## config.mk

```make
export PLATFORM = ihp-sg13g2
export DESIGN_NAME = mmss_countdown
export DESIGN_NICKNAME = d
export VERILOG_FILES = /design/src/rtl/mmss_countdown.sv
export SDC_FILE = /design/constraint.sdc
export NUM_CORES = 1
export LEC_CHECK = 0
export BUFFER_PORTS_ARGS = -buffer_cell sg13g2_buf_2
export CAP_MARGIN = 10
export CORE_UTILIZATION = 52
export CTS_CLUSTER_DIAMETER = 30
export DETAILED_ROUTE_END_ITERATION = 16
export HOLD_SLACK_MARGIN = 0.12
export PLACE_DENSITY_LB_ADDON = 0.08
export SYNTH_ARGS = -nofsm -noshare
export SYNTH_HDL_FRONTEND = slang
export SYNTH_SLANG_ARGS = --single-unit
```

## constraint.sdc

```tcl
create_clock -name clock -period 2.85 [get_ports clock]
set_input_delay 0.285 -clock clock [delete_from_list [all_inputs] [get_ports clock]]
set_output_delay 0.285 -clock clock [all_outputs]
set_load 0.05 [all_outputs]
```

## src/rtl/mmss_countdown.sv

```systemverilog
// mmss_countdown -- MM:SS countdown timer with a four-digit multiplexed
// seven-segment display.
//
// Parameters
//   TICK_CYCLES    clock cycles per one-second countdown tick
//   REFRESH_CYCLES clock cycles each display digit stays lit
// Ports
//   clock    system clock, rising edge
//   reset    asynchronous, active-high
//   start    pulse: begin (from IDLE) or resume (from PAUSED)
//   stop     pulse: abort back to IDLE, count reloads from min/sec
//   pause    pulse: toggle RUN <-> PAUSED
//   min, sec preset in binary, sampled only while IDLE (saturated 99 / 59)
//   done     one-cycle pulse when the count reaches 00:00
//   an       digit anodes, active-low (an[7:4] unused, held high)
//   dec_cat  segments, active-low: [7:1] = a..g, [0] = dp
module mmss_countdown #(
  parameter int TICK_CYCLES    = 100000000,
  parameter int REFRESH_CYCLES = 100000
) (
  input  logic       clock,
  input  logic       reset,
  input  logic       start,
  input  logic       stop,
  input  logic       pause,
  input  logic [6:0] min,
  input  logic [6:0] sec,
  output logic       done,
  output logic [7:0] an,
  output logic [7:0] dec_cat
);

  localparam int PW = (TICK_CYCLES > 1) ? $clog2(TICK_CYCLES) : 1;
  localparam int RW = (REFRESH_CYCLES > 1) ? $clog2(REFRESH_CYCLES) : 1;
  localparam logic [PW-1:0] PRESC_MAX = PW'(TICK_CYCLES - 1);
  localparam logic [RW-1:0] REF_MAX   = RW'(REFRESH_CYCLES - 1);

  typedef enum logic [1:0] {IDLE, RUN, PAUSED, DONE} state_t;

  state_t          state_q;
  logic [6:0]      min_q, sec_q;
  logic [PW-1:0]   presc_q;
  logic            done_q;
  logic [RW-1:0]   ref_q;
  logic [1:0]      digit_q;
  logic [7:0]      an_q, cat_q;

  // Presets clamped so the count can never exceed 99:59.
  logic [6:0] min_sat, sec_sat;
  logic       preset_nz;
  assign min_sat   = (min > 7'd99) ? 7'd99 : min;
  assign sec_sat   = (sec > 7'd59) ? 7'd59 : sec;
  assign preset_nz = (min_sat != 7'd0) || (sec_sat != 7'd0);

  // One-second decrement with borrow; holds at 00:00 so it cannot underflow.
  logic [6:0] min_dec, sec_dec;
  logic       dec_zero;
  always_comb begin
    min_dec = min_q;
    sec_dec = sec_q;
    if (sec_q != 7'd0) begin
      sec_dec = sec_q - 7'd1;
    end else if (min_q != 7'd0) begin
      min_dec = min_q - 7'd1;
      sec_dec = 7'd59;
    end
  end
  assign dec_zero = (min_dec == 7'd0) && (sec_dec == 7'd0);

  // Control FSM. Command priority within a cycle: stop > pause > start.
  always_ff @(posedge clock or posedge reset) begin
    if (reset) begin
      state_q <= IDLE;
      min_q   <= 7'd0;
      sec_q   <= 7'd0;
      presc_q <= '0;
      done_q  <= 1'b0;
    end else begin
      done_q <= 1'b0;
      case (state_q)
        IDLE: begin
          min_q <= min_sat;
          sec_q <= sec_sat;
          if (start && !stop && !pause && preset_nz) begin
            state_q <= RUN;
            presc_q <= '0;
          end
        end
        RUN: begin
          if (stop) begin
            state_q <= IDLE;
            min_q   <= min_sat;
            sec_q   <= sec_sat;
          end else if (pause) begin
            state_q <= PAUSED;
          end else if (presc_q == PRESC_MAX) begin
            presc_q <= '0;
            min_q   <= min_dec;
            sec_q   <= sec_dec;
            if (dec_zero) begin
              state_q <= DONE;
              done_q  <= 1'b1;
            end
          end else begin
            presc_q <= presc_q + 1'b1;
          end
        end
        PAUSED: begin
          if (stop) begin
            state_q <= IDLE;
            min_q   <= min_sat;
            sec_q   <= sec_sat;
          end else if (pause || start) begin
            state_q <= RUN;
          end
        end
        DONE: begin
          // Exactly one cycle here; stop lands in the same place.
          state_q <= IDLE;
          min_q   <= min_sat;
          sec_q   <= sec_sat;
        end
        default: state_q <= IDLE;
      endcase
    end
  end

  // Active-low a..g for decimal digits; blank for anything else.
  function automatic logic [6:0] seg7(input logic [3:0] d);
    case (d)
      4'd0:    seg7 = 7'b0000001;
      4'd1:    seg7 = 7'b1001111;
      4'd2:    seg7 = 7'b0010010;
      4'd3:    seg7 = 7'b0000110;
      4'd4:    seg7 = 7'b1001100;
      4'd5:    seg7 = 7'b0100100;
      4'd6:    seg7 = 7'b0100000;
      4'd7:    seg7 = 7'b0001111;
      4'd8:    seg7 = 7'b0000000;
      4'd9:    seg7 = 7'b0000100;
      default: seg7 = 7'b1111111;
    endcase
  endfunction

  logic [3:0] digit_val;
  always_comb begin
    case (digit_q)
      2'd0:    digit_val = 4'(sec_q % 7'd10);
      2'd1:    digit_val = 4'(sec_q / 7'd10);
      2'd2:    digit_val = 4'(min_q % 7'd10);
      default: digit_val = 4'(min_q / 7'd10);
    endcase
  end

  // Free-running digit scan. Outputs are registered, so the digit shown
  // lags digit_q by one cycle and the first digit appears one cycle after
  // reset release.
  always_ff @(posedge clock or posedge reset) begin
    if (reset) begin
      ref_q   <= '0;
      digit_q <= 2'd0;
      an_q    <= 8'hFF;
      cat_q   <= 8'hFF;
    end else begin
      if (ref_q == REF_MAX) begin
        ref_q   <= '0;
        digit_q <= digit_q + 2'd1;
      end else begin
        ref_q <= ref_q + 1'b1;
      end
      an_q  <= {4'hF, ~(4'b0001 << digit_q)};
      // dp marks the MM.SS separator, lit with the minutes-units digit.
      cat_q <= {seg7(digit_val), (digit_q != 2'd2)};
    end
  end

  assign done    = done_q;
  assign an      = an_q;
  assign dec_cat = cat_q;

endmodule

```

## ihp-sg13g2_excerpts/config.mk

```make
# From ihp-sg13g2/config.mk (excerpt)
# A value set with ?= is a default, which the design's own settings replace.
export DONT_USE_CELLS += \
sg13g2_lgcp_1 \
sg13g2_sighold \
sg13g2_slgcp_1 \
sg13g2_dfrbp_2
export MIN_ROUTING_LAYER    ?= Metal2
export MAX_ROUTING_LAYER    ?= Metal5
```

## ihp-sg13g2_excerpts/tech.lef

```lef
# From ihp-sg13g2/lef/sg13g2_tech.lef (excerpt)
LAYER Metal2
  TYPE ROUTING ;
  DIRECTION VERTICAL ;
  PITCH 0.48 ;
  WIDTH 0.20 ;
END Metal2
LAYER Metal3
  TYPE ROUTING ;
  DIRECTION HORIZONTAL ;
  PITCH 0.42 ;
  WIDTH 0.20 ;
END Metal3
LAYER Metal4
  TYPE ROUTING ;
  DIRECTION VERTICAL ;
  PITCH 0.48 ;
  WIDTH 0.20 ;
END Metal4
LAYER Metal5
  TYPE ROUTING ;
  DIRECTION HORIZONTAL ;
  PITCH 0.42 ;
  WIDTH 0.20 ;
END Metal5
# From ihp-sg13g2/lef/sg13g2_stdcell.lef (excerpt)
SITE CoreSite
  CLASS CORE ;
  SIZE 0.48 BY 3.78 ;
END CoreSite
```

## ihp-sg13g2_excerpts/setRC.tcl

```tcl
# From ihp-sg13g2/setRC.tcl (excerpt)
# kohm/um and pF/um, for estimates until the routed wires are extracted.
set_layer_rc -layer Metal2 -resistance 2.53519E-03 -capacitance 1.69121E-04
set_layer_rc -layer Metal3 -resistance 1.54329E-03 -capacitance 1.82832E-04
set_layer_rc -layer Metal4 -resistance 6.31424E-04 -capacitance 1.66454E-04
set_layer_rc -layer Metal5 -resistance 6.84051E-04 -capacitance 8.57431E-05
set_wire_rc -signal -resistance 2.07259E-03 -capacitance 1.73072E-04
set_wire_rc -clock -resistance 2.48603E-03 -capacitance 1.44812E-04
```

## ihp-sg13g2_excerpts/cells.lib

```liberty
/* Parts of the Liberty data used for synthesis and timing (excerpt, values as in the source).
   Cells: for some kinds of gate, the type with the most instances after synthesis (run 1). Some
   cells of the worst setup path after layout (run 1) are included. Delay tables are given for some
   arcs of that path, cut to the rows and columns near its slews and loads. Where several tables fit
   an arc's edges, the slowest sets its delay; tables that set no delay on this path are left out.
   Further tables are examples, with their first few index points only. Other cells, attributes and
   tables are omitted. */
/* ihp-sg13g2/lib/sg13g2_stdcell_typ_1p20V_25C.lib */
library (sg13g2_stdcell_typ_1p20V_25C) {
  delay_model : table_lookup;
  capacitive_load_unit (1,pf);
  leakage_power_unit : "1pW";
  time_unit : "1ns";
  voltage_unit : "1V";
  input_threshold_pct_fall : 50;
  input_threshold_pct_rise : 50;
  nom_temperature : 25;
  nom_voltage : 1.2;
  output_threshold_pct_fall : 50;
  output_threshold_pct_rise : 50;
  slew_lower_threshold_pct_fall : 20;
  slew_lower_threshold_pct_rise : 20;
  slew_upper_threshold_pct_fall : 80;
  slew_upper_threshold_pct_rise : 80;
  operating_conditions (sg13g2_stdcell_typ_1p20V_25C) {
    process : 1;
    temperature : 25;
    voltage : 1.2;
  }
  lu_table_template (TIMING_DELAY_7x7ds1) {
    variable_1 : input_net_transition;
    variable_2 : total_output_net_capacitance;
  }
  power_lut_template (passive_POWER_7x1ds1) {
    variable_1 : input_transition_time;
  }
  cell (sg13g2_a21oi_1) {
    area : 9.072;
    cell_leakage_power : 114.477;
    pin (Y) {
      direction : "output";
      function : "!((A1*A2)+B1)";
    }
    pin (A1) {
      direction : "input";
      capacitance : 0.00301392;
    }
    pin (A2) {
      direction : "input";
      capacitance : 0.00304949;
    }
    pin (B1) {
      direction : "input";
      capacitance : 0.00287829;
    }
  }
  cell (sg13g2_a21oi_2) {
    area : 14.5152;
    pin (Y) {
      direction : "output";
      function : "!((A1*A2)+B1)";
      timing () {
        related_pin : "A2";
        timing_sense : negative_unate;
        timing_type : combinational;
        cell_fall (TIMING_DELAY_7x7ds1) {
          index_1 ("0.0966, 0.174, 0.3294");
          index_2 ("0.001, 0.0468");
          values ( \
            "0.0687005, 0.175312", \
            "0.0866366, 0.20758", \
            "0.11129, 0.26087" \
          );
        }
      }
    }
    pin (A1) {
      direction : "input";
      capacitance : 0.00581304;
    }
    pin (A2) {
      direction : "input";
      capacitance : 0.00608028;
    }
    pin (B1) {
      direction : "input";
      capacitance : 0.00564011;
    }
  }
  cell (sg13g2_buf_1) {
    area : 7.2576;
    pin (X) {
      direction : "output";
      function : "A";
      timing () {
        related_pin : "A";
        timing_sense : positive_unate;
        timing_type : combinational;
        cell_rise (TIMING_DELAY_7x7ds1) {
          index_1 ("0.0186, 0.0966");
          index_2 ("0.0234, 0.039, 0.0648, 0.108");
          values ( \
            "0.115315, 0.158891, 0.230819, 0.350969", \
            "0.149228, 0.192875, 0.26469, 0.385024" \
          );
        }
      }
    }
    pin (A) {
      direction : "input";
      capacitance : 0.00226339;
    }
  }
  cell (sg13g2_dfrbpq_1) {
    area : 48.9888;
    cell_leakage_power : 510.516;
    pin (Q) {
      direction : "output";
      function : "IQ";
      timing () {
        related_pin : "CLK";
        timing_sense : non_unate;
        timing_type : rising_edge;
        cell_rise (TIMING_DELAY_7x7ds1) {
          index_1 ("0.0186, 0.0966");
          index_2 ("0.039, 0.0648");
          values ( \
            "0.264872, 0.336742", \
            "0.303134, 0.374646" \
          );
        }
      }
    }
    pin (CLK) {
      direction : "input";
      capacitance : 0.00276968;
      internal_power () {
        rise_power (passive_POWER_7x1ds1) {
          index_1 ("0.0186, 0.0966, 0.174");
          values ( \
            "0.0110468, 0.0106605, 0.0106869" \
          );
        }
      }
    }
    pin (D) {
      direction : "input";
      capacitance : 0.00141962;
    }
    pin (RESET_B) {
      direction : "input";
      capacitance : 0.00508666;
    }
    ff (IQ,IQN) {
      clear : "RESET_B'";
      clocked_on : "CLK";
      next_state : "D";
    }
  }
  cell (sg13g2_inv_8) {
    area : 18.144;
    pin (Y) {
      direction : "output";
      function : "!(A)";
      timing () {
        related_pin : "A";
        timing_sense : negative_unate;
        timing_type : combinational;
        cell_rise (TIMING_DELAY_7x7ds1) {
          index_1 ("0.0186, 0.0966, 0.174");
          index_2 ("0.001, 0.1872, 0.312");
          values ( \
            "0.0163317, 0.0846279, 0.12808", \
            "0.0300496, 0.127015, 0.172225", \
            "0.0366033, 0.160663, 0.211124" \
          );
        }
      }
    }
    pin (A) {
      direction : "input";
      capacitance : 0.0224507;
    }
  }
  cell (sg13g2_mux2_1) {
    area : 18.144;
    pin (X) {
      direction : "output";
      function : "(!S*A0)+(S*A1)";
      timing () {
        related_pin : "S";
        timing_sense : negative_unate;
        timing_type : combinational;
        when : "(A0 * !A1)";
        cell_fall (TIMING_DELAY_7x7ds1) {
          index_1 ("0.174, 0.3294, 0.6408");
          index_2 ("0.001, 0.0234, 0.039");
          values ( \
            "0.193266, 0.259153, 0.295551", \
            "0.223782, 0.289763, 0.326061", \
            "0.268417, 0.334422, 0.370815" \
          );
        }
      }
    }
    pin (A0) {
      direction : "input";
      capacitance : 0.00278055;
    }
    pin (A1) {
      direction : "input";
      capacitance : 0.00288461;
    }
    pin (S) {
      direction : "input";
      capacitance : 0.00505031;
    }
  }
  cell (sg13g2_nand2_1) {
    area : 7.2576;
    cell_leakage_power : 81.2456;
    pin (Y) {
      direction : "output";
      function : "!(A*B)";
    }
    pin (A) {
      direction : "input";
      capacitance : 0.00288593;
    }
    pin (B) {
      direction : "input";
      capacitance : 0.00297812;
    }
  }
  cell (sg13g2_nand2b_2) {
    area : 14.5152;
    pin (Y) {
      direction : "output";
      function : "!(!A_N*B)";
      timing () {
        related_pin : "B";
        timing_sense : negative_unate;
        timing_type : combinational;
        cell_fall (TIMING_DELAY_7x7ds1) {
          index_1 ("0.0966, 0.174");
          index_2 ("0.001, 0.0468, 0.078");
          values ( \
            "0.0485484, 0.170376, 0.237851", \
            "0.0602434, 0.206255, 0.277839" \
          );
        }
      }
    }
    pin (A_N) {
      direction : "input";
      capacitance : 0.00219968;
    }
    pin (B) {
      direction : "input";
      capacitance : 0.00561566;
    }
  }
  cell (sg13g2_nor2_1) {
    area : 7.2576;
    cell_leakage_power : 82.9235;
    pin (Y) {
      direction : "output";
      function : "!(A+B)";
    }
    pin (A) {
      direction : "input";
      capacitance : 0.00304068;
    }
    pin (B) {
      direction : "input";
      capacitance : 0.00291906;
    }
  }
  cell (sg13g2_nor4_1) {
    area : 10.8864;
    pin (Y) {
      direction : "output";
      function : "!(A+B+C+D)";
      timing () {
        related_pin : "B";
        timing_sense : negative_unate;
        timing_type : combinational;
        cell_rise (TIMING_DELAY_7x7ds1) {
          index_1 ("0.0966, 0.174");
          index_2 ("0.001, 0.0234, 0.039");
          values ( \
            "0.136035, 0.404107, 0.587948", \
            "0.152795, 0.425111, 0.609337" \
          );
        }
      }
    }
    pin (A) {
      direction : "input";
      capacitance : 0.00298675;
    }
    pin (B) {
      direction : "input";
      capacitance : 0.003003;
    }
    pin (C) {
      direction : "input";
      capacitance : 0.00297233;
    }
    pin (D) {
      direction : "input";
      capacitance : 0.00283259;
    }
  }
  cell (sg13g2_o21ai_1) {
    area : 9.072;
    cell_leakage_power : 126.64;
    pin (Y) {
      direction : "output";
      function : "!((A1+A2)*B1)";
    }
    pin (A1) {
      direction : "input";
      capacitance : 0.00337155;
    }
    pin (A2) {
      direction : "input";
      capacitance : 0.0033406;
    }
    pin (B1) {
      direction : "input";
      capacitance : 0.00320963;
    }
  }
}
```

Yosys cells after proc, flatten, opt, wreduce, memory -nomap -nowiden
Memories as Yosys holds them, arrays and structs flattened. A register that Yosys moved wholly into a read port is not among the register bits.
Index checks and enable logic that the tools add are counted.
{"block": "word_totals", "reg_bits": 75, "rom_bits": 112, "in_bits": 19, "output_inout_bits": 17, "wordCells": 97, "n_memories": 1}
{"memory": "(no name shown)", "depth": 16, "word_bits": 7, "read_ports": 1, "rd_ports_with_merged_regs": 1, "wr": 0, "line_no": "130", "source": "case (d)"}
{"block": "classes", "addsub": 5, "div": 4, "n_lt_le_gt_ge": 2, "n_eq_ne": 17, "shifts": 1, "muxes": 36, "bitwise": 1, "n_reduce_logical": 21}
{"cell": "$mux W27", "count": 4}
{"cell": "$mux W7", "count": 14}
{"cell": "$pmux W27 S2", "count": 1}
{"cell": "$pmux W7 S3", "count": 2}
{"cell": "$reduce_bool A7 Y1", "count": 4}
{"cell": "$add A27 B1 Y27 const B", "count": 1}
{"cell": "$eq A27 B27 Y1 const B", "count": 1}
{"cell": "$add A17 B1 Y17 const B", "count": 1}
{"cell": "$eq A17 B17 Y1 const B", "count": 1}
{"cell": "$mux W17", "count": 1}
{"cell": "$div A7 B4 Y7 const B", "count": 2}
{"cell": "$logic_not A7 Y1", "count": 2}
{"cell": "$mod A7 B4 Y7 const B", "count": 2}
{"cell": "$mux W2", "count": 7}
{"cell": "$sub A7 B1 Y7 const B", "count": 2}
{"cell": "$pmux W4 S3", "count": 1}
{"cell": "$ne A2 B2 Y1 const B", "count": 5}
{"cell": "$ne A3 B3 Y1 const B", "count": 3}
{"cell": "$ne A4 B4 Y1 const B", "count": 2}
{"cell": "$pmux W2 S4", "count": 1}
{"cell": "$reduce_and A4 Y1", "count": 2}
{"cell": "$gt A7 B6 Y1 const B", "count": 1}
{"cell": "$gt A7 B7 Y1 const B", "count": 1}
{"cell": "$eq A2 B2 Y1 const B", "count": 3}
{"cell": "other kinds (12)", "count": 23}

Longest topological paths before layout
Gate-level depths: netlist (run 1).
{"block": "depth", "depth_word": 10, "mapped_depth": 12, "depth_no_buf": 9}

Worst setup path after synthesis (run 1)
Ideal clock, no wire load.
{"block": "synth_timing", "kind": "register to register", "from": "register digit_q[1]", "to": "register cat_q[4] (netlist: dec_cat[4])", "setup_time_ns": 0.129, "arrival_time_ns": 1.449, "t_required_ns": 2.721, "slack_ns": 1.272, "stages_incl_launch_ff": 12, "path_buffers": 2, "synth_period_minus_slack_ns": 1.578, "cell_sequence": "dfrbpq_1 > buf_8 > nand2b_2 > inv_8 > buf_8 > mux2_2 > a221oi_1 > a221oi_1 > nor2_1 > a21oi_2 > nor4_1 > nor4_1"}
{"block": "synth_between", "elab_chain_cells": 2, "elab_cells_between_ends": 4, "classes_between": "eq/ne: 2; mux: 1; reduce/logical: 1"}
{"item": "start, declared", "line_no": "45", "source": "logic [1:0] digit_q;"}
{"item": "start signal, assigned", "line_no": "167", "source": "digit_q <= digit_q + 2'd1;"}
{"item": "$eq A2 B2 Y1, or another cell as far along", "line_no": "147", "source": "case (digit_q)"}
{"item": "$pmux W4 S3 *", "line_no": "147"}
{"item": "end, declared", "line_no": "46", "source": "logic [7:0] an_q, cat_q;"}
Mark *: on every way between the ends. The rest lies on a longest branch, timed or not.
A chain may end at the register's enable or synchronous reset.

Worst setup path after layout (run 1)
Ends and elaborated chain as after synthesis.

The excerpt's cells in the synthesized netlist (run 1)
{"cell_type": "o21ai_1", "count": 85, "area_um2": 771.1}
{"cell_type": "dfrbpq_1", "count": 74, "area_um2": 3625.2}
{"cell_type": "nor2_1", "count": 57, "area_um2": 413.7}
{"cell_type": "a21oi_1", "count": 48, "area_um2": 435.5}
{"cell_type": "nand2_1", "count": 46, "area_um2": 333.8}
{"cell_type": "buf_1", "count": 32, "area_um2": 232.2}
{"cell_type": "mux2_1", "count": 28, "area_um2": 508.0}
{"cell_type": "nor4_1", "count": 11, "area_um2": 119.8}
{"cell_type": "a21oi_2", "count": 4, "area_um2": 58.1}
{"cell_type": "nand2b_2", "count": 3, "area_um2": 43.5}
{"cell_type": "inv_8", "count": 1, "area_um2": 18.1}
{"cell_type": "types not in the excerpt (25)", "count": 260, "area_um2": 2703.2}
{"cell_type": "total", "count": 649, "area_um2": 9262.2}

Cell delays on the worst setup path of the routed design (run 1)
With extracted wires. A load is pins plus wire; the timer also models wire resistance, so a delay can differ from the table's value at that load.
{"block": "layout_launch", "kind": "register to register", "launch_clk_at_ns": 0.3280}
{"cell_type": "dfrbpq_1", "arc": "CLK to Q", "edge_in_out": "rise to rise", "input_wire_delay_ns": 0.0000, "input_transition_ns": 0.0318, "fanout": 8, "output_load_pF": 0.0403, "cell_delay_ns": 0.2745}
{"cell_type": "nand2b_2", "arc": "B to Y", "edge_in_out": "rise to fall", "input_wire_delay_ns": 0.0008, "input_transition_ns": 0.1682, "fanout": 4, "output_load_pF": 0.0380, "cell_delay_ns": 0.1753}
{"cell_type": "inv_8", "arc": "A to Y", "edge_in_out": "fall to rise", "input_wire_delay_ns": 0.0007, "input_transition_ns": 0.1511, "fanout": 5, "output_load_pF": 0.0242, "cell_delay_ns": 0.0491}
{"cell_type": "buf_1", "arc": "A to X", "edge_in_out": "rise to rise", "input_wire_delay_ns": 0.0002, "input_transition_ns": 0.0401, "fanout": 8, "output_load_pF": 0.0445, "cell_delay_ns": 0.1832}
{"cell_type": "mux2_1", "arc": "S to X", "edge_in_out": "rise to fall", "input_wire_delay_ns": 0.0006, "input_transition_ns": 0.1862, "fanout": 8, "output_load_pF": 0.0349, "cell_delay_ns": 0.2879}
{"cell_type": "a221oi_1", "arc": "B1 to Y", "edge_in_out": "fall to rise", "input_wire_delay_ns": 0.0008, "input_transition_ns": 0.1241, "fanout": 1, "output_load_pF": 0.0080, "cell_delay_ns": 0.1933}
{"cell_type": "a221oi_1", "arc": "A2 to Y", "edge_in_out": "rise to fall", "input_wire_delay_ns": 0.0001, "input_transition_ns": 0.1693, "fanout": 1, "output_load_pF": 0.0098, "cell_delay_ns": 0.1554}
{"cell_type": "nor2_1", "arc": "B to Y", "edge_in_out": "fall to rise", "input_wire_delay_ns": 0.0002, "input_transition_ns": 0.1144, "fanout": 2, "output_load_pF": 0.0098, "cell_delay_ns": 0.1196}
{"cell_type": "a21oi_2", "arc": "A2 to Y", "edge_in_out": "rise to fall", "input_wire_delay_ns": 0.0000, "input_transition_ns": 0.1115, "fanout": 8, "output_load_pF": 0.0316, "cell_delay_ns": 0.1450}
{"cell_type": "nor4_1", "arc": "B to Y", "edge_in_out": "fall to rise", "input_wire_delay_ns": 0.0003, "input_transition_ns": 0.1130, "fanout": 2, "output_load_pF": 0.0087, "cell_delay_ns": 0.2315}
{"cell_type": "nor4_1", "arc": "B to Y", "edge_in_out": "rise to fall", "input_wire_delay_ns": 0.0001, "input_transition_ns": 0.2032, "fanout": 1, "output_load_pF": 0.0024, "cell_delay_ns": 0.0932}
{"block": "layout_capture", "arrival_time_ns": 2.2398, "t_required_ns": 3.0590, "slack_ns": 0.8192}

==> results.json, run 1 <==
{
  "status": "complete, but fails checks",
  "violations": "fanout limit",
  "fraction_of_layout_instances_using_a_drive_strength_above_1_pct": 9.39,
  "worst-slew-pin-transition_ns": 0.326,
  "fin_worst_skew_ns": 0.00553,
  "core_area_mm2": 0.0171,
  "die_x_um": 168,
  "cts.hold.buffers_added": 2,
  "yosys_warnings": 1,
  "tap_cells": 0,
  "post_route_cell_area_mm2": 0.00976,
  "synth.largest_area_cell": "sg13g2_dfrbpq_1",
  "gr-usage-all-layers_pct": 8.05,
  "yosys_most_used_dff": "sg13g2_dfrbpq_1",
  "synth_area_mm2": 0.00926,
  "std_cell_rows": 34,
  "reg2reg_setup_slack_ns": 0.82,
  "muxShareOfSynthArea_pct": 5.70,
  "number_of_diodes_added_for_antenna_fixing": 0,
  "drtAntennaViolNets": 0,
  "num_vias": 4602,
  "power-per-cell-area_mw_per_mm2": 270,
  "grt_max_degree": 17,
  "postCtsSetupBuffers": 0,
  "path_clk_slew_ns": 0.04,
  "tritoncts.num_buffers": 17,
  "dr.pass1.iters": 4,
  "synth.area.top_cells": "sg13g2_dfrbpq_1, sg13g2_o21ai_1, sg13g2_mux2_1",
  "postSynthRegisterBits": 74,
  "synth_xor_area_share_pct": 2.51,
  "synth_most_common_cell": "sg13g2_o21ai_1",
  "grt_setup_unrepaired": "false",
  "cts-root-buf": "sg13g2_buf_4",
  "post-route-drc-count": 0,
  "tritoncts": "done",
  "cp_data_arrival_time_ns": 2.24,
  "final-hold-violation-count": 0,
  "start_util_pct": 54.2,
  "cts.sink_count": 74,
  "ios": 36,
  "fanout_violations": 1,
  "grt_pass1_wl_mm": 27.2,
  "finalSetupViolCount": 0,
  "crit_required_ns": 3.06,
  "worstSetupEndpointType": "flip-flop",
  "clk-insertion-delay-late_ns": 0.33,
  "clock_tree.htree_level_count": 4,
  "holdCritPathClass": "input pin to flip-flop",
  "routed_via_density": 6.65,
  "synth_sequential_area_ratio_pct": 39.1,
  "power_leakage_nw": 501,
  "yosys.area_share.simple_pct": 26.8,
  "ir_worst_vdd_mv": 2.41,
  "die_area_mm2": 0.0284,
  "relSlewSlack_pct": 87.0,
  "final_min_period_over_clock_period_pct": 71.3,
  "min_path_cells": 3,
  "post-route-min-period_ns": 2.03,
  "wl_per_instance_um": 23.8,
  "critical_path.reg2reg.endpoint": "dec_cat[4]",
  "final_cells": 692,
  "antenna_violations_before_repair": 0,
  "via_count_of_the_first_global_routing_pass": 4594,
  "main_combinational_cell_family_by_area_after_synthesis": "simple AND/OR/NAND/NOR gates",
  "dpl-instance-area_mm2": 0.00930,
  "worst-path-max-fanout": 8,
  "gp_congestion": 0.519,
  "hold_start": "min[5]",
  "fmaxAchievable_ghz": 0.492,
  "worst_setup_path_startpoint": "digit_q[1]",
  "cts_resized": 0,
  "maxCapViolations": 0,
  "synthesis.area_per_instance_um2": 14.3,
  "syn-instance-count": 649,
  "finalMaxSlewViolations": 0,
  "design.final.nets": 707,
  "die_height_um": 168,
  "syn2layout_area_growth_pct": 5.37,
  "netlist.area_leader.share_pct": 39.1,
  "reg2reg_depth": 10,
  "post-dp-hpwl_mm": 12.7,
  "ctsLongestPathBuffers": 2,
  "synth_common_cells": "sg13g2_o21ai_1, sg13g2_dfrbpq_1, sg13g2_nor2_1",
  "setup-tns-final_ns": 0,
  "drt-total-wl_mm": 16.5,
  "placed_cells_incl_taps": 667,
  "synth_compound_gate_area_share_pct": 17.4,
  "worstSetupPathType": "flip-flop to flip-flop",
  "grt_overflow_total": 0,
  "worstSetupStartpointType": "flip-flop",
  "synthDistinctLibCells": 36,
  "source_of_the_worst_register_to_register_timing_path": "digit_q[1]",
  "drt_first_iter_violations": 297,
  "min_to": "min_q[5]",
  "port-buffer-count": 31
}
-- per-layer routing --
layer	vias to the layer above	wire (um)	GRT usage [%]
Metal1	2378	-	-
Metal2	2116	8210	20.0
Metal3	106	7650	13.0
Metal4	2	604	0.0321
Metal5	-	8	0
-- worst max-delay path, cell delays in order (launching register included) --
cell	delay, ns
sg13g2_dfrbpq_1	0.27
sg13g2_nand2b_2	0.18
sg13g2_inv_8	0.05
sg13g2_buf_1	0.18
sg13g2_mux2_1	0.29
sg13g2_a221oi_1	0.19
sg13g2_a221oi_1	0.16
sg13g2_nor2_1	0.12
sg13g2_a21oi_2	0.15
sg13g2_nor4_1	0.23
sg13g2_nor4_1	0.09
-- cell usage in the layout (no fill, tap or decap), types with 15 or more instances in the layout --
master / Yosys / layout
sg13g2_a21oi_1: 48 / 48
sg13g2_and2_1: 22 / 22
sg13g2_buf_1: 32 / 39
sg13g2_buf_2: 13 / 32
sg13g2_buf_8: 5 / 16
sg13g2_dfrbpq_1: 74 / 74
sg13g2_inv_1: 37 / 43
sg13g2_mux2_1: 28 / 28
sg13g2_nand2_1: 46 / 46
sg13g2_nand2b_1: 19 / 19
sg13g2_nand3_1: 29 / 29
sg13g2_nor2_1: 57 / 57
sg13g2_nor2b_1: 15 / 15
sg13g2_nor3_1: 21 / 21
sg13g2_o21ai_1: 85 / 85
-- worst max path at each step --
stage | end | slack, ns | cells after the start
detailed placement | dec_cat[4] | 0.83 | 10
global placement | dec_cat[4] | 0.98 | 10
CTS | dec_cat[4] | 0.85 | 10
floorplan | an[0] | 1.07 | 1
global route | dec_cat[2] | 0.65 | 9
finish | dec_cat[4] | 0.82 | 10
-- flip-flops by register name (all words and copies together), names as in the netlist --
| name | count |
|---|---|
| ref_q | 17 |
| dec_cat | 7 |
| sec_q | 7 |
| state_q | 2 |
| min_q | 7 |
| done | 1 |
| an | 4 |
| digit_q | 2 |
| presc_q | 27 |
-- where the power goes --
part | switching, mW | internal, mW
sequential | 0.0341 | 1.48
clock | 0.277 | 0.429
combinational | 0.268 | 0.143
-- cells by family (layout without fill, tap and decap cells) --
kind of cell	after synthesis	after routing
simple gates	271	271
compound gates	164	164
xor+xnor	16	16
mux	29	29
flops	74	74
buf+inv	94	134
other cells	1	4
-- through the flow --
stage	hold slack, ns	worst slack, ns	power (mW)	utilization (%)
final	0.183	0.819	2.63	57.1
after global routing	0.169	0.647	2.73	57.1
after CTS	0.168	0.845	2.65	57.1
after detailed placement	0.271	0.826	1.93	54.4
after floorplan	0.255	1.07	1.85	-
after global placement	0.268	0.978	1.93	54.4
-- final cells by class --
cell class | count | area [um2]
inverters | 38 | 220
flip-flops and latches | 74 | 3630
clock inverters | 6 | 32.7
repair buffers | 73 | 606
fillers | 953 | 7330
tie cells | 4 | 29.0
clock buffers | 17 | 392
multi-input cells | 480 | 4860
Power figures use the tool's default switching activity.
==> run 2, diff against run 1 <==
- clock period: 2.85 -> 1.9 ns (I/O delays scaled with it)
==> run 2 against run 1 <==
  * Register-to-register slack got worse by 0.73 ns
  * Clock-buffer cell count unchanged
  * Worst setup slack worse by 0.73 ns
  * Fmax is 12% higher
  * Utilization up 1.4 points
  * The run still ends with fanout limit unresolved
  * Cell count up 3.5%
  * Hold slack worse by 0.032 ns
  * Critical endpoint unchanged
==> results.json, run 2 (synthesis results as in run 1) <==
{
  "dr_wl_metal4_um": 498,
  "critical_path_s_slowest_cell": "sg13g2_mux2_2",
  "final_cell_mix": "sg13g2_o21ai_1, sg13g2_dfrbpq_1, sg13g2_nor2_1",
  "min_to": "min_q[3]",
  "cts-root-buf": "sg13g2_buf_4",
  "source_of_the_worst_register_to_register_timing_path": "digit_q[0]",
  "drt-total-wl_mm": 17.1,
  "final_min_period_over_clock_period_pct": 95.5,
  "post-dp-hpwl_mm": 13.1,
  "hold_start": "min[3]",
  "ios": 36,
  "min_path_cells": 4,
  "tritoncts": "done",
  "cp_delay_by_family_top": "compound AO/OA/AOI/OAI gates",
  "dpl_worst_slack_ns": 0.0371,
  "grt_overflow_total": 0,
  "num_vias": 4692,
  "critical_path.reg2reg.endpoint": "dec_cat[4]",
  "critical_path_buf_inv_count": 2,
  "drt_first_iter_violations": 217,
  "worstPathCellList": "nand2b_2 > inv_8 > buf_1 > mux2_2 > a221oi_1 > a221oi_1 > nor2_1 > a21o_1 > a21oi_1 > nor4_1",
  "die_height_um": 168,
  "via_count_of_the_first_global_routing_pass": 4558,
  "number_of_diodes_added_for_antenna_fixing": 0,
  "reg2reg_setup_slack_ns": 0.09,
  "finalMaxSlewViolations": 0,
  "worstSetupEndpointType": "flip-flop",
  "holdCritPathClass": "input pin to flip-flop",
  "start_util_pct": 54.2,
  "clk-insertion-delay-late_ns": 0.33,
  "die_area_mm2": 0.0284,
  "power-per-cell-area_mw_per_mm2": 397,
  "die_x_um": 168,
  "final-hold-violation-count": 0,
  "crit_required_ns": 2.08,
  "power_leakage_nw": 492,
  "std_cell_rows": 34,
  "reg2reg_depth": 10,
  "setup-tns-final_ns": 0,
  "routed_via_density": 6.55,
  "gp_congestion": 0.515,
  "grt_max_degree": 17,
  "port-buffer-count": 31,
  "tritoncts.num_buffers": 17,
  "worstSetupStartpointType": "flip-flop",
  "largest_register_ff_count": 27,
  "violations": "fanout limit",
  "ctsLongestPathBuffers": 2,
  "dpl-instance-area_mm2": 0.00942,
  "post_route_cell_area_mm2": 0.0100,
  "routedLengthmetal2_mm": 8.68,
  "hold-worst-slack_ns": 0.151,
  "worstSetupPathType": "flip-flop to flip-flop",
  "cts.sink_count": 74,
  "max_flop_register": "presc_q",
  "worst-slew-pin-transition_ns": 0.295,
  "finalSetupViolCount": 0,
  "worst-path-max-fanout": 7,
  "layout_commonest_cell": "sg13g2_o21ai_1",
  "gr-usage-all-layers_pct": 8.31,
  "antenna_violations_before_repair": 0,
  "core_area_mm2": 0.0171,
  "relSlewSlack_pct": 88.2,
  "fanout_violations": 1,
  "fin_worst_skew_ns": 0.00877,
  "registers_with_the_highest_flip_flop_counts": "presc_q: 27 flops, ref_q: 17 flops",
  "clock_tree.htree_level_count": 4,
  "status": "complete, but fails checks",
  "drtAntennaViolNets": 0,
  "dr.pass1.iters": 4,
  "finalPower_mw": 3.97,
  "grt_setup_unrepaired": "true",
  "route.metal3.wl_mm": 7.88,
  "post-route-drc-count": 0,
  "syn2layout_area_growth_pct": 7.99,
  "fraction_of_layout_instances_using_a_drive_strength_above_1_pct": 10.3,
  "fin_worst_setup_slack_ns": 0.0851,
  "fmaxAchievable_ghz": 0.551,
  "ir_worst_vdd_mv": 3.61,
  "critPathMostFrequentCell": "sg13g2_a221oi_1",
  "fillcell_total": 935,
  "maxCapViolations": 0,
  "grt_pass1_wl_mm": 28.0,
  "wl_per_instance_um": 23.8,
  "post-route-min-period_ns": 1.81,
  "cp_data_arrival_time_ns": 1.99,
  "path_clk_slew_ns": 0.03,
  "design.final.nets": 731,
  "tap_cells": 0,
  "crit_path_max_incr_delay_ns": 0.24
}
run 2: changes by cell type in the layout (fill, tap and decap cells not counted), sizes merged:
cell,delta
buf,+21
dlygate4sd3,+3
run 2: stage by stage:
stage	std cells	utilization (%)
after global placement	682	55.1
after global routing	716	58.5
after floorplan	652	-
final	716	58.5
after CTS	709	58.0
after detailed placement	682	55.1
run 2: worst reg2reg max path: stages (launching register included):
cell             delay [ns]
sg13g2_dfrbpq_1        0.21
sg13g2_nand2b_2        0.18
sg13g2_inv_8           0.05
sg13g2_buf_1           0.14
sg13g2_mux2_2          0.24
sg13g2_a221oi_1        0.16
sg13g2_a221oi_1        0.11
sg13g2_nor2_1          0.12
sg13g2_a21o_1          0.18
sg13g2_a21oi_1         0.10
sg13g2_nor4_1          0.18
run 2: timing repair:
item,CTS,global route
endpoints found under the hold margin,4,1
hold buffers,4,1
endpoints found under the setup margin,0,18
gates resized for setup,0,3
setup buffers,0,6
run 2: where the power goes:
group	total, mW	switching, mW	internal, mW
sequential	2.27	0.0520	2.22
combinational	0.639	0.409	0.229
clock	1.06	0.421	0.643
run 2: how the worst max path moves through the flow:
| stage | from | endpoint | slack, ns | cells after the start |
|---|---|---|---|---|
| 2_1_floorplan | reset | an[0] | 0.21 | 1 |
| 3_3_place_gp | digit_q[0] | dec_cat[4] | 0.12 | 10 |
| 3_5_place_dp | digit_q[0] | dec_cat[4] | 0.04 | 10 |
| 4_1_cts | digit_q[0] | dec_cat[4] | 0.04 | 10 |
| 5_1_grt | digit_q[0] | dec_cat[4] | -0.06 | 9 |
| 6_report | digit_q[0] | dec_cat[4] | 0.09 | 10 |
run 2: final cells by class:
| cell class | count | area (um2) | area share (%) |
|---|---|---|---|
| clock buffers | 17 | 392 | 3.92 |
| flip-flops and latches | 74 | 3630 | 36.2 |
| inverters | 38 | 220 | 2.19 |
| tie cells | 4 | 29.0 | 0.290 |
| clock inverters | 6 | 32.7 | 0.327 |
| repair buffers | 97 | 835 | 8.34 |
| multi-input cells | 480 | 4870 | 48.7 |
run 2: routing by layer:
layer | vias to the layer above | part of all wire (%) | global-route usage, %
Metal1 | 2421 | - | -
Metal2 | 2152 | 51 | 20.6
Metal3 | 119 | 46 | 13.4
Metal4 | 0 | 2.9 | 0
Metal5 | - | 0 | 0
==> run 3, diff against run 2 <==
- clock period: 1.9 -> 1.95 ns (I/O delays scaled with it)
==> run 3 against run 2 <==
  * The run still ends with fanout limit unresolved
  * Critical endpoint unchanged
  * Global-route usage barely moved
  * First-iteration DRC count increased by 6.9%
  * Sequential share of layout area grew 0.066 points
  * Worst setup slack better by 0.014 ns
  * Utilization down 0.11 points
  * Non-clock buffer count decreased by 3
  * Clock-buffer cell count unchanged
  * Die area is the same
  * Critical path depth unchanged
  * Highest routed layer unchanged
  * Power shrank 2.8%
  * Final area fell by 0.18%
==> results.json, run 3 (synthesis results as in run 1) <==
{
  "holdCritPathClass": "input pin to flip-flop",
  "reg2reg_setup_slack_ns": 0.1,
  "via_count_of_the_first_global_routing_pass": 4699,
  "final_cell_mix": "sg13g2_o21ai_1, sg13g2_dfrbpq_1, sg13g2_nor2_1",
  "final_min_period_over_clock_period_pct": 94.9,
  "die_x_um": 168,
  "fin_worst_skew_ns": 0.00516,
  "share_of_power_burned_in_combinational_logic_pct": 16.2,
  "grt_max_degree": 17,
  "fraction_of_layout_instances_using_a_drive_strength_above_1_pct": 10.8,
  "cell_internal_pwr_mw": 3.01,
  "max_flop_register": "presc_q",
  "reg2reg_depth": 10,
  "worstSetupStartpointType": "flip-flop",
  "post-dp-hpwl_mm": 13.1,
  "path_clk_slew_ns": 0.03,
  "power_leakage_nw": 489,
  "finish.utilization_pct": 58.4,
  "worstSetupEndpointType": "flip-flop",
  "source_of_the_worst_register_to_register_timing_path": "digit_q[0]",
  "tritoncts.num_buffers": 17,
  "post-route-min-period_ns": 1.85,
  "hold_start": "min[3]",
  "critical_path_s_slowest_cell": "sg13g2_mux2_2",
  "cts.sink_count": 74,
  "die_area_mm2": 0.0284,
  "ctsLongestPathBuffers": 2,
  "gp_congestion": 0.516,
  "routed_via_density": 6.56,
  "route.top_layer_used": "Metal4",
  "tap_cells": 0,
  "route.metal3.wl_mm": 7.78,
  "port-buffer-count": 31,
  "gr-usage-all-layers_pct": 8.29,
  "worst-path-max-fanout": 8,
  "worstPathCellList": "nand2b_2 > inv_8 > buf_1 > mux2_2 > a221oi_1 > a221oi_1 > nor2_1 > a21o_1 > a21oi_1 > nor4_1",
  "design.final.nets": 728,
  "start_util_pct": 54.2,
  "cts-root-buf": "sg13g2_buf_4",
  "routedLengthmetal2_mm": 8.68,
  "number_of_diodes_added_for_antenna_fixing": 0,
  "final-hold-violation-count": 0,
  "final_cells": 713,
  "drtAntennaViolNets": 0,
  "tritoncts": "done",
  "dr.pass1.iters": 4,
  "worstSetupPathType": "flip-flop to flip-flop",
  "critPathMostFrequentCell": "sg13g2_a221oi_1",
  "critical_path.reg2reg.endpoint": "dec_cat[4]",
  "fanout_violations": 1,
  "violations": "fanout limit",
  "grt_pass1_wl_mm": 28.1,
  "wl_per_instance_um": 23.7,
  "clk-insertion-delay-late_ns": 0.33,
  "sw_pwr_mw": 0.850,
  "net_sw_share_pct": 22.0,
  "post-route-drc-count": 0,
  "status": "complete, but fails checks",
  "placed_cells_incl_taps": 681,
  "num_vias": 4677,
  "die_height_um": 168,
  "drt-total-wl_mm": 16.9,
  "min_path_cells": 4,
  "power.sequential.fraction_pct": 57.2,
  "clock_power_share_pct": 26.6,
  "finalSetupViolCount": 0,
  "registers_with_the_highest_flip_flop_counts": "presc_q: 27 flops, ref_q: 17 flops",
  "relSlewSlack_pct": 85.8,
  "finalMaxSlewViolations": 0,
  "layout_commonest_cell": "sg13g2_o21ai_1",
  "crit_required_ns": 2.13,
  "power-per-cell-area_mw_per_mm2": 387,
  "core_area_mm2": 0.0171,
  "largest_register_ff_count": 27,
  "min_to": "min_q[3]",
  "maxCapViolations": 0,
  "ir_worst_vdd_mv": 5.85,
  "fmaxAchievable_ghz": 0.540,
  "worst-slew-pin-transition_ns": 0.355,
  "crit_path_max_incr_delay_ns": 0.26,
  "fillcell_total": 954,
  "grt_overflow_total": 0,
  "cp_data_arrival_time_ns": 2.03,
  "antenna_violations_before_repair": 0,
  "dr_wl_metal4_um": 410,
  "syn2layout_area_growth_pct": 7.80,
  "grt_setup_unrepaired": "true",
  "finalPower_mw": 3.86,
  "clock_tree.htree_level_count": 4,
  "ios": 36,
  "std_cell_rows": 34,
  "drt_first_iter_violations": 232
}
## run 3: changes by cell type in the layout (fill, tap and decap cells not counted)
cell	change
sg13g2_and4_1	-1
sg13g2_and4_2	+1
sg13g2_mux2_2	+2
sg13g2_mux2_1	-2
sg13g2_buf_1	-2
sg13g2_buf_4	-1
sg13g2_a21oi_1	-1
sg13g2_a21oi_2	+1
## run 3: how the worst max path moves through the flow
stage,start,endpoint,slack [ns],cells after the start
after global placement,digit_q[1],dec_cat[4],0.14,10
after detailed placement,digit_q[0],dec_cat[4],0.07,10
after global routing,digit_q[0],dec_cat[4],-0.02,10
after floorplan,reset,an[0],0.26,1
final,digit_q[0],dec_cat[4],0.1,10
after CTS,digit_q[0],dec_cat[4],0.07,10
## run 3: stage by stage
| step | area [um2] | worst slack [ns] | hold slack, ns | TNS (ns) |
|---|---|---|---|---|
| floorplan | 9280 | 0.259 | 0.255 | 0 |
| global placement | 9410 | 0.143 | 0.267 | 0 |
| detailed placement | 9410 | 0.0652 | 0.270 | 0 |
| CTS | 9920 | 0.0684 | 0.136 | 0 |
| global route | 9980 | -0.0243 | 0.139 | -0.0243 |
| finish | 9980 | 0.0994 | 0.156 | 0 |
## run 3: final cells by class
| type | count | area, um2 | share of cell area (%) |
|---|---|---|---|
| Timing Repair Buffer | 94 | 806 | 8.07 |
| Clock inverter | 6 | 32.7 | 0.327 |
| Tie cell | 4 | 29.0 | 0.291 |
| Inverter | 38 | 220 | 2.20 |
| Multi-Input combinational cell | 480 | 4880 | 48.9 |
| Sequential cell | 74 | 3630 | 36.3 |
| Clock buffer | 17 | 392 | 3.93 |
## run 3: power by group through the flow
| stage | Sequential (mW) | Combinational, mW | Clock (mW) |
|---|---|---|---|
| 6_report | 2.21 | 0.626 | 1.03 |
| 5_1_grt | 2.22 | 0.685 | 1.11 |
| 4_1_cts | 2.21 | 0.606 | 1.05 |
| 3_5_place_dp | 2.23 | 0.598 | 0 |
| 3_3_place_gp | 2.23 | 0.588 | 0 |
| 2_1_floorplan | 2.21 | 0.498 | 0 |
## run 3: timing repair
| action | in CTS | in global routing |
|---|---|---|
| resized for setup | 0 | 7 |
| setup endpoints to repair | 0 | 12 |
| setup buffers | 0 | 4 |
| hold buffers | 5 | 0 |
| endpoints found under the hold margin | 4 | 0 |
## run 3: metal layers
metal / global-route usage, % / up-vias
Metal4: 0.0642 / 0
Metal2: 20.2 / 2159
Metal3: 13.6 / 102
Metal5: 0 / -
Metal1: - / 2416
## run 3: critical path: cells and delay by family (launching register included)
kind,cells,cell delay [ns]
buffers and inverters,2,0.20
muxes,1,0.26
DFF,1,0.17
AOI/OAI and AO/OA,4,0.59
and+or+nand+nor,3,0.48
